### src/rtl/fifo_arb_pkg.sv
// Shared types and constants for the two-port DDR FIFO command arbiter.
package fifo_arb_pkg;

   localparam logic CMD_WT = 1'b0;
   localparam logic CMD_RD = 1'b1;

   localparam int unsigned ADDR_W  = 27;
   localparam int unsigned BURST_W = 6;
   localparam int unsigned DATA_W  = 128;
   localparam int unsigned MASK_W  = 16;

   // Outstanding-read record: issuing port and beats-1 of the burst
   typedef struct packed {
      logic               port;
      logic [BURST_W-1:0] burst_cnt;
   } tag_t;

   typedef enum logic {
      STG_EMPTY = 1'b0,
      STG_FULL  = 1'b1
   } stage_e;

endpackage

### src/rtl/fifo_arb_tag_fifo.sv
// In-order tag FIFO holding {port, burst_cnt} for every accepted read.
// Push and pop in the same cycle are both honoured, including when full.
module fifo_arb_tag_fifo
   import fifo_arb_pkg::*;
#(
   parameter int unsigned DEPTH = 4
) (
   input  logic clk,
   input  logic rst,
   input  logic push,
   input  tag_t push_tag,
   input  logic pop,
   output logic full,
   output logic empty,
   output tag_t head
);

   localparam int unsigned PTR_W = $clog2(DEPTH);

   tag_t             mem [DEPTH];
   logic [PTR_W-1:0] wr_ptr;
   logic [PTR_W-1:0] rd_ptr;
   logic [PTR_W:0]   count;
   logic             push_ok;
   logic             pop_ok;

   assign full    = (count == (PTR_W+1)'(DEPTH));
   assign empty   = (count == '0);
   assign head    = mem[rd_ptr];
   assign pop_ok  = pop && !empty;
   assign push_ok = push && (!full || pop_ok);

   // Pointer and occupancy bookkeeping; pointers wrap naturally (power-of-two depth)
   always_ff @(posedge clk or posedge rst) begin
      if (rst) begin
         wr_ptr <= '0;
         rd_ptr <= '0;
         count  <= '0;
      end else begin
         if (push_ok) wr_ptr <= wr_ptr + 1'b1;
         if (pop_ok)  rd_ptr <= rd_ptr + 1'b1;
         if (push_ok && !pop_ok)      count <= count + 1'b1;
         else if (pop_ok && !push_ok) count <= count - 1'b1;
      end
   end

   // Tag storage; contents are only meaningful between push and pop
   always_ff @(posedge clk) begin
      if (push_ok) mem[wr_ptr] <= push_tag;
   end

endmodule

### src/rtl/fifo_cmd_arbiter.sv
// Two-port arbiter in front of the DDR FIFO command/response interface.
// Optional macro FIFO_ARB_RR_EN: round-robin arbitration; otherwise port 0
// has fixed priority.
module fifo_cmd_arbiter
   import fifo_arb_pkg::*;
#(
   parameter int unsigned OUTSTD_DEPTH = 4
) (
   input  logic               clk,
   input  logic               rst,

   input  logic               m0_cmd_valid,
   output logic               m0_cmd_ready,
   input  logic               m0_cmd_type,
   input  logic [ADDR_W-1:0]  m0_cmd_addr,
   input  logic [BURST_W-1:0] m0_cmd_burst_cnt,
   input  logic [DATA_W-1:0]  m0_cmd_wt_data,
   input  logic [MASK_W-1:0]  m0_cmd_wt_mask,
   output logic               m0_rsp_valid,
   output logic [DATA_W-1:0]  m0_rsp_data,

   input  logic               m1_cmd_valid,
   output logic               m1_cmd_ready,
   input  logic               m1_cmd_type,
   input  logic [ADDR_W-1:0]  m1_cmd_addr,
   input  logic [BURST_W-1:0] m1_cmd_burst_cnt,
   input  logic [DATA_W-1:0]  m1_cmd_wt_data,
   input  logic [MASK_W-1:0]  m1_cmd_wt_mask,
   output logic               m1_rsp_valid,
   output logic [DATA_W-1:0]  m1_rsp_data,

   output logic               io_fifo_cmd_valid,
   input  logic               io_fifo_cmd_ready,
   output logic               io_fifo_cmd_type,
   output logic [ADDR_W-1:0]  io_fifo_cmd_addr,
   output logic [BURST_W-1:0] io_fifo_cmd_burst_cnt,
   output logic [DATA_W-1:0]  io_fifo_cmd_wt_data,
   output logic [MASK_W-1:0]  io_fifo_cmd_wt_mask,
   input  logic               io_fifo_rsp_valid,
   output logic               io_fifo_rsp_ready,
   input  logic [DATA_W-1:0]  io_fifo_rsp_data,

   output logic               err_orphan_rsp
);

   stage_e             stage_q;
   logic               tag_full;
   logic               tag_empty;
   tag_t               tag_head;
   logic               tag_push;
   logic               tag_pop;
   tag_t               push_tag;
   logic [BURST_W-1:0] beat_cnt;
   logic               rsp_hit;
   logic               tag_room;
   logic               can_load;
   logic               elig0;
   logic               elig1;
   logic               grant0;
   logic               grant1;
   logic               sel_type;
   logic [ADDR_W-1:0]  sel_addr;
   logic [BURST_W-1:0] sel_burst;
   logic [DATA_W-1:0]  sel_data;
   logic [MASK_W-1:0]  sel_mask;

   // Response-side tag consumption; a pop frees a slot for a read in the same cycle
   assign rsp_hit  = io_fifo_rsp_valid && !tag_empty;
   assign tag_pop  = rsp_hit && (beat_cnt == tag_head.burst_cnt);
   assign tag_room = !tag_full || tag_pop;

   assign can_load = (stage_q == STG_EMPTY) || io_fifo_cmd_ready;
   assign elig0    = m0_cmd_valid && ((m0_cmd_type == CMD_WT) || tag_room);
   assign elig1    = m1_cmd_valid && ((m1_cmd_type == CMD_WT) || tag_room);

`ifdef FIFO_ARB_RR_EN
   logic rr_prio_q;  // 1: port 1 preferred on contention

   // Priority flips to the port that did not win the most recent grant
   always_ff @(posedge clk or posedge rst) begin
      if (rst)         rr_prio_q <= 1'b0;
      else if (grant0) rr_prio_q <= 1'b1;
      else if (grant1) rr_prio_q <= 1'b0;
   end
`endif

   // Pick one eligible port whenever the output stage can take a command
   always_comb begin
      grant0 = 1'b0;
      grant1 = 1'b0;
      if (can_load) begin
`ifdef FIFO_ARB_RR_EN
         if (elig0 && elig1) begin
            grant0 = !rr_prio_q;
            grant1 = rr_prio_q;
         end else begin
            grant0 = elig0;
            grant1 = elig1;
         end
`else
         grant0 = elig0;
         grant1 = elig1 && !elig0;
`endif
      end
   end

   assign m0_cmd_ready = grant0;
   assign m1_cmd_ready = grant1;

   // Winner's command fields
   always_comb begin
      sel_type  = m0_cmd_type;
      sel_addr  = m0_cmd_addr;
      sel_burst = m0_cmd_burst_cnt;
      sel_data  = m0_cmd_wt_data;
      sel_mask  = m0_cmd_wt_mask;
      if (grant1) begin
         sel_type  = m1_cmd_type;
         sel_addr  = m1_cmd_addr;
         sel_burst = m1_cmd_burst_cnt;
         sel_data  = m1_cmd_wt_data;
         sel_mask  = m1_cmd_wt_mask;
      end
   end

   assign tag_push = (grant0 || grant1) && (sel_type == CMD_RD);
   assign push_tag = '{port: grant1, burst_cnt: sel_burst};

   // One-entry output stage: loads on grant, drains on downstream ready
   always_ff @(posedge clk or posedge rst) begin
      if (rst) begin
         stage_q               <= STG_EMPTY;
         io_fifo_cmd_type      <= 1'b0;
         io_fifo_cmd_addr      <= '0;
         io_fifo_cmd_burst_cnt <= '0;
         io_fifo_cmd_wt_data   <= '0;
         io_fifo_cmd_wt_mask   <= '0;
      end else if (grant0 || grant1) begin
         stage_q               <= STG_FULL;
         io_fifo_cmd_type      <= sel_type;
         io_fifo_cmd_addr      <= sel_addr;
         io_fifo_cmd_burst_cnt <= sel_burst;
         io_fifo_cmd_wt_data   <= sel_data;
         io_fifo_cmd_wt_mask   <= sel_mask;
      end else if (io_fifo_cmd_ready) begin
         stage_q <= STG_EMPTY;
      end
   end

   assign io_fifo_cmd_valid = (stage_q == STG_FULL);

   // Beat counter within the burst at the head of the tag FIFO
   always_ff @(posedge clk or posedge rst) begin
      if (rst)          beat_cnt <= '0;
      else if (tag_pop) beat_cnt <= '0;
      else if (rsp_hit) beat_cnt <= beat_cnt + 1'b1;
   end

   // Sticky flag for response beats that have no outstanding read
   always_ff @(posedge clk or posedge rst) begin
      if (rst)                                  err_orphan_rsp <= 1'b0;
      else if (io_fifo_rsp_valid && tag_empty) err_orphan_rsp <= 1'b1;
   end

   assign io_fifo_rsp_ready = 1'b1;
   assign m0_rsp_valid      = rsp_hit && (tag_head.port == 1'b0);
   assign m1_rsp_valid      = rsp_hit && (tag_head.port == 1'b1);
   assign m0_rsp_data       = io_fifo_rsp_data;
   assign m1_rsp_data       = io_fifo_rsp_data;

   fifo_arb_tag_fifo #(
      .DEPTH (OUTSTD_DEPTH)
   ) u_tag_fifo (
      .clk      (clk),
      .rst      (rst),
      .push     (tag_push),
      .push_tag (push_tag),
      .pop      (tag_pop),
      .full     (tag_full),
      .empty    (tag_empty),
      .head     (tag_head)
   );

endmodule

### config.mk
export PLATFORM = asap7
export DESIGN_NAME = fifo_cmd_arbiter
export DESIGN_NICKNAME = d
export VERILOG_FILES = /design/src/rtl/fifo_arb_pkg.sv /design/src/rtl/fifo_arb_tag_fifo.sv /design/src/rtl/fifo_cmd_arbiter.sv
export SDC_FILE = /design/constraint.sdc
export NUM_CORES = 1
export LEC_CHECK = 0
export BUFFER_PORTS_ARGS = -buffer_cell BUFx2_ASAP7_75t_R
export CAP_MARGIN = 20
export CORE_AREA = 0.8 0.8 31.4 31.6
export CORNER = BC
export CTS_CLUSTER_DIAMETER = 50
export DETAILED_ROUTE_END_ITERATION = 8
export DIE_AREA = 0 0 32.2 32.4
export HOLD_SLACK_MARGIN = 6.0
export MAX_ROUTING_LAYER = M5
export PLACE_DENSITY = 0.56
export SETUP_SLACK_MARGIN = 20.0
export SYNTH_ARGS = -nofsm -noshare
export SYNTH_HDL_FRONTEND = slang
export SYNTH_SLANG_ARGS = --single-unit
export TNS_END_PERCENT = 100
### constraint.sdc
# times in ps, capacitances in fF
create_clock -name clk -period 730 [get_ports clk]
set_input_delay 182.5 -clock clk [delete_from_list [all_inputs] [get_ports clk]]
set_output_delay 182.5 -clock clk [all_outputs]
set_load 2 [all_outputs]
-- Yosys cells after proc, flatten, opt, wreduce, memory -nomap -nowiden
Memories as Yosys holds them, arrays and structs flattened.
Cells that the tools add are included.
Widths: inputs -> output; s select.
- RAM bits: 28
- input bits: 490
- memories kept: 1
- output and inout bits: 441
- register bits: 193
- word-level logic and storage cells: 66
- memory list (memory ; depth ; bits a word ; read ports ; clocked after Yosys merged registers in ; wr ports ; line ; text):
    u_tag_fifo.mem ; 4 ; 7 ; 1 ; 0 ; 1 ; fifo_arb_tag_fifo.sv:20 ; tag_t mem [DEPTH];
- equal/unequal tests: 2
- muxes and demuxes: 15
- reduce and logical (&&, ||, !) cells: 28
- bitwise operators: 4
- $add $sub $neg: 5
- operator list (kind ; count):
    $mux 128 ; 1
    $mux 27 ; 1
    $mux 6 ; 3
    $mux 16 ; 1
    $logic_and 1x1->1 ; 13
    $mux 1 ; 7
    $add 6x1->6 const B ; 1
    $eq 6x6->1 ; 1
    $logic_or 1x1->1 ; 6
    $mux 3 ; 2
    $reduce_bool 2->1 ; 3
    $logic_not 1->1 ; 5
    $add 2x1->2 const B ; 2
    $not 1->1 ; 4
    $add 3x1->3 const B ; 1
    $eq 3x3->1 const B ; 1
    $logic_not 3->1 ; 1
    $sub 3x1->3 const B ; 1

-- Depth between registers and ports, before layout
- word-level depth: 17
- gate-level depth with buffers: 13
- depth with buffers taken out: 10

-- Modules after synthesis
A second synthesis with hierarchy kept.
- cells, all modules: 1511
- area, all modules: 198.317 um^2
- modules (own cells, without submodules) (module ; area each (um^2) ; instances ; sequential area each (um^2) ; cells each):
    fifo_cmd_arbiter ; 173.050 ; 1 ; 70.509 ; 1322
    fifo_arb_tag_fifo ; 25.267 ; 1 ; 10.818 ; 189

-- Worst setup path before layout
Ideal clock, no wire load.
- kind: input-to-output
- start: in io_fifo_rsp_valid
- end: out m1_cmd_ready
- path slack: 220.9 ps
- cell stages on the path: 7
- data arrival time: 326.6 ps
- data required time: 547.5 ps
- path through: OAI21x1 AOI221x1 OA211x2 AO31x2 OA21x2 AND2x2 BUFx2
- word-level cells in the longest chain between the ends: 8
- elaborated cells between the ends (all ways): 10
- classes of those cells: mux: 1; reduce/logical: 9
- RTL lines (item ; line ; text):
    start: declaration ; fifo_cmd_arbiter.sv:39 ; input logic io_fifo_rsp_valid,
    $logic_and 1x1->1 (*) ; fifo_cmd_arbiter.sv:68 ; assign rsp_hit = io_fifo_rsp_valid && !tag_empty;
    $logic_and 1x1->1 (*) ; fifo_cmd_arbiter.sv:69 ; assign tag_pop = rsp_hit && (beat_cnt == tag_head.burst_cnt);
    $logic_or 1x1->1 (*) ; fifo_cmd_arbiter.sv:70 ; assign tag_room = !tag_full || tag_pop;
    $logic_or 1x1->1 ; fifo_cmd_arbiter.sv:73 ; assign elig0 = m0_cmd_valid && ((m0_cmd_type == CMD_WT) || tag_room);
    $logic_and 1x1->1 ; fifo_cmd_arbiter.sv:73 ;
    $logic_not 1->1 ; fifo_cmd_arbiter.sv:102 ; grant1 = elig1 && !elig0;
    $logic_and 1x1->1 (*) ; fifo_cmd_arbiter.sv:102 ;
    $mux 1 (*) ; fifo_cmd_arbiter.sv:91 ; if (can_load) begin
    end: declaration ; fifo_cmd_arbiter.sv:23 ; output logic m1_cmd_ready,
Mark *: on every way between the ends. The rest lies on a longest branch, timed or not.

-- Final worst setup path
- start: reg u_tag_fifo.rd_ptr[0]
- end: out m1_cmd_ready
- word-level cells in the longest chain between the ends: 9
- elaborated cells between the ends (all ways): 11
- classes of those cells: eq/ne: 1; mux: 1; reduce/logical: 8; memory: 1
- RTL lines (item ; line ; text):
    start: declaration ; fifo_arb_tag_fifo.sv:22 ; logic [PTR_W-1:0] rd_ptr;
    start signal: assignment ; fifo_arb_tag_fifo.sv:41 ; if (pop_ok) rd_ptr <= rd_ptr + 1'b1;
    $mem_v2 4x7 (*) ; -- ;
    $eq 6x6->1 (*) ; fifo_cmd_arbiter.sv:69 ;
    $logic_and 1x1->1 (*) ; fifo_cmd_arbiter.sv:69 ;
    $logic_or 1x1->1 (*) ; fifo_cmd_arbiter.sv:70 ;
    $logic_or 1x1->1 ; fifo_cmd_arbiter.sv:73 ;
    $logic_and 1x1->1 ; fifo_cmd_arbiter.sv:73 ;
    $logic_not 1->1 ; fifo_cmd_arbiter.sv:102 ;
    $logic_and 1x1->1 (*) ; fifo_cmd_arbiter.sv:102 ;
    $mux 1 (*) ; fifo_cmd_arbiter.sv:91 ;
Marks and branches as above.

==> out/results.ini <==
[sta]
tightestPinTransition_ps=354
finalSetupViolations=0
period_minus_slack_ps=629
max_freq_mhz=1590
fin_skew_ps=7.35
rsz0062_at_grt=false
timing.final.crit_share_pct=86.1
fin_hold_ws_ps=39.2
tns_ps=0
slew_headroom_pct=-10.7
maxSlewViolCount=38
hold_viol=0

[drt]
dr_wl_m3_um=2130
drc=0
avgViaCountPerCell=6.74
drt_first_iter_violations=571
ant_nets=0
wl_per_cell_um=2.78
dr.pass1.iters=5
wl_m2_um=2160
m4_length_um=967
drt_wl_total_um=5700
vias=13800

[placement]
place_hpwl_um=4400
port_buffers=545
routabilityCongestion=0.615

[global_routing]
gr-usage-m3_pct=9.87
track_usage_pct=8.01
busiest_layer=M2
grt_pass1_vias=12400
grt_util_m4_pct=4.35
gr-usage-m2_pct=14.0
grt_pass1_wl_um=7890
grt_max_degree=82
grt.overflow.total=0

[synthesis]
syn_avg_cell_area_um2=0.139
synth-main-ff-cell=DFFASRHQNx1
ys_ff_latch=221
synth.distinct_cells=35
ys_warn_count=1
synth_area_leaders=DFFASRHQNx1, BUFx2, AO221x2
synth_top_area_share_pct=40.0
synth_area_leader_cell=DFFASRHQNx1
synthCells=1320
synth_area_um2=183
async_reset_ff_share_pct=87.3
yosysSeqAreaShare_pct=44.5

[flow_run]
cap_violations=0

[critical_path]
r2r_cells=9
cp.required_ps=548
crit_type=reg2out
startpoint_type=flop
cp.arrival_ps=446
crit_fanout=29
cp-endpoint=m1_cmd_ready
startpoint=u_tag_fifo.rd_ptr[0]$_DFFE_PP0P_
rr_startpoint=u_tag_fifo.rd_ptr[0]$_DFFE_PP0P_
cp-end-kind=primary output
r2r_end=io_fifo_cmd_addr[7]$_DFFE_PP0P_
reg2reg_setup_slack_ps=149

[clocking]
clock-root-buffer=BUFx8
clkLatencyLatePin_ps=67
cts_max_level=1
cts_max_path_buffers=3
postCtsHoldBufs=0
cts_resized=0
cts_tree=done
cts_buffers=15
clock-sinks=221
cts_setup_buffers=0
clkSlewWorstSetupHoldPaths_ps=14

[status]
status=finished, violations left
failed_checks=slew limit

[cells_and_area]
diodes=0
nNetsFinal=2251
layout_commonest_cell=BUFx2
mostFrequentLayoutCells=BUFx2, INVx1, TIEHIx1
synthToLayoutAreaGrowth_pct=20.8
drive_gt1_share_pct=53.9

[floorplan]
die_x_um=32.2
ioPinCount=931
core_area_um2=941
start_util_pct=19.4
die_area_mm2=0.00104
rows=114
fp.dieH_um=32.4

[pwr]
cellLeakagePower_nw=101
powerDensity_mw_per_mm2=9090
irDropWorstVdd_mv=2.21

[hold_path]
hold_path_class=reg2reg

[per-stage QoR]
stage	setup WS, ps	util [%]	instances	power [mW]	cell area (um^2)
3_3_place_gp	143	22.9	2028	1.64	215
2_1_floorplan	183	-	1513	1.46	191
6_report	101	23.5	2053	2.01	221
4_1_cts	91.8	23.5	2053	2.02	221
5_1_grt	75.9	23.5	2053	2.08	221
3_5_place_dp	142	22.9	2029	1.64	215
[registers in the layout, indices dropped and copies added, names as in the netlist]
name,cells
io_fifo_cmd_addr,27
io_fifo_cmd_valid,1
io_fifo_cmd_wt_mask,16
err_orphan_rsp,1
u_tag_fifo.wr_ptr,2
io_fifo_cmd_burst_cnt,6
u_tag_fifo.rd_ptr,2
u_tag_fifo.count,3
u_tag_fifo.mem,28
io_fifo_cmd_wt_data,128
io_fifo_cmd_type,1
beat_cnt,6
[metal layers]
layer  share of wire, %  up-vias
M1                    -     4810
M2                   38     7235
M3                   37     1128
M4                   17      671
M5                  7.8        0
M6                    0        0
M7                    0        -
[cell type report]
cell class | instances | area [um^2]
fill | 4119 | 720
sequential | 221 | 81.3
multi-input combinational | 548 | 66.0
timing repair buffer | 561 | 41.5
inverter | 219 | 9.61
tie | 194 | 8.49
tap | 286 | 8.34
clock buffer | 17 | 4.78
clock inverter | 7 | 0.919
[cells by family after synthesis]
kind of cell             Yosys count  share of synthesized area, %
XOR/XNOR                           8                         0.701
flip-flops                       221                          44.5
AND/OR/NAND/NOR                  266                          13.0
buffers and inverters            550                          19.5
other                              1                        0.0239
AO/OA/AOI/OAI                    273                          22.2
adder cells (fa/ha/maj)            1                         0.112
[power breakdown]
group          internal (mW)  leakage (nW)  total, mW  switching (mW)
Combinational          0.457          69.1      0.879           0.422
Clock                  0.192          5.31      0.375           0.184
Sequential             0.662          26.4      0.754          0.0916
[worst max-delay path: stages (launching register included)]
cell	delay (ps)
DFFASRHQNx1	99
INVx1	46
OA211x2	35
OR3x1	20
OA211x2	29
AO31x2	36
OAI21x1	46
AND2x4	31
BUFx2	23
[how the worst min path moves through the flow]
stage                     cells past startpoint                                    to                                 start
final                                         1  io_fifo_cmd_burst_cnt[5]$_DFFE_PP0P_  io_fifo_cmd_burst_cnt[5]$_DFFE_PP0P_
after floorplan                               1  io_fifo_cmd_burst_cnt[0]$_DFFE_PP0P_  io_fifo_cmd_burst_cnt[0]$_DFFE_PP0P_
after detailed placement                      1  io_fifo_cmd_burst_cnt[4]$_DFFE_PP0P_  io_fifo_cmd_burst_cnt[4]$_DFFE_PP0P_
after global placement                        1  io_fifo_cmd_burst_cnt[3]$_DFFE_PP0P_  io_fifo_cmd_burst_cnt[3]$_DFFE_PP0P_
after CTS                                     1  io_fifo_cmd_burst_cnt[3]$_DFFE_PP0P_  io_fifo_cmd_burst_cnt[3]$_DFFE_PP0P_
after global routing                          1  io_fifo_cmd_burst_cnt[5]$_DFFE_PP0P_  io_fifo_cmd_burst_cnt[5]$_DFFE_PP0P_
[synthesized netlist by cell type (4+ instances only)]
library cell	instances
BUFx2	302
INVx1	219
DFFASRHQNx1	193
AND2x2	183
AO221x2	100
AO221x1	71
NAND2x1	36
DFFHQNx1	28
BUFx6f	25
OA211x2	24
OA31x2	24
AND3x1	15
AO21x1	15
OA21x2	13
OAI21x1	13
OR2x2	10
OR3x1	8
NOR2x1	7
XNOR2x2	7
AOI22x1	6
BUFx3	4
NAND3x1	4
Note: power is estimated with default switching activity, not from simulation.
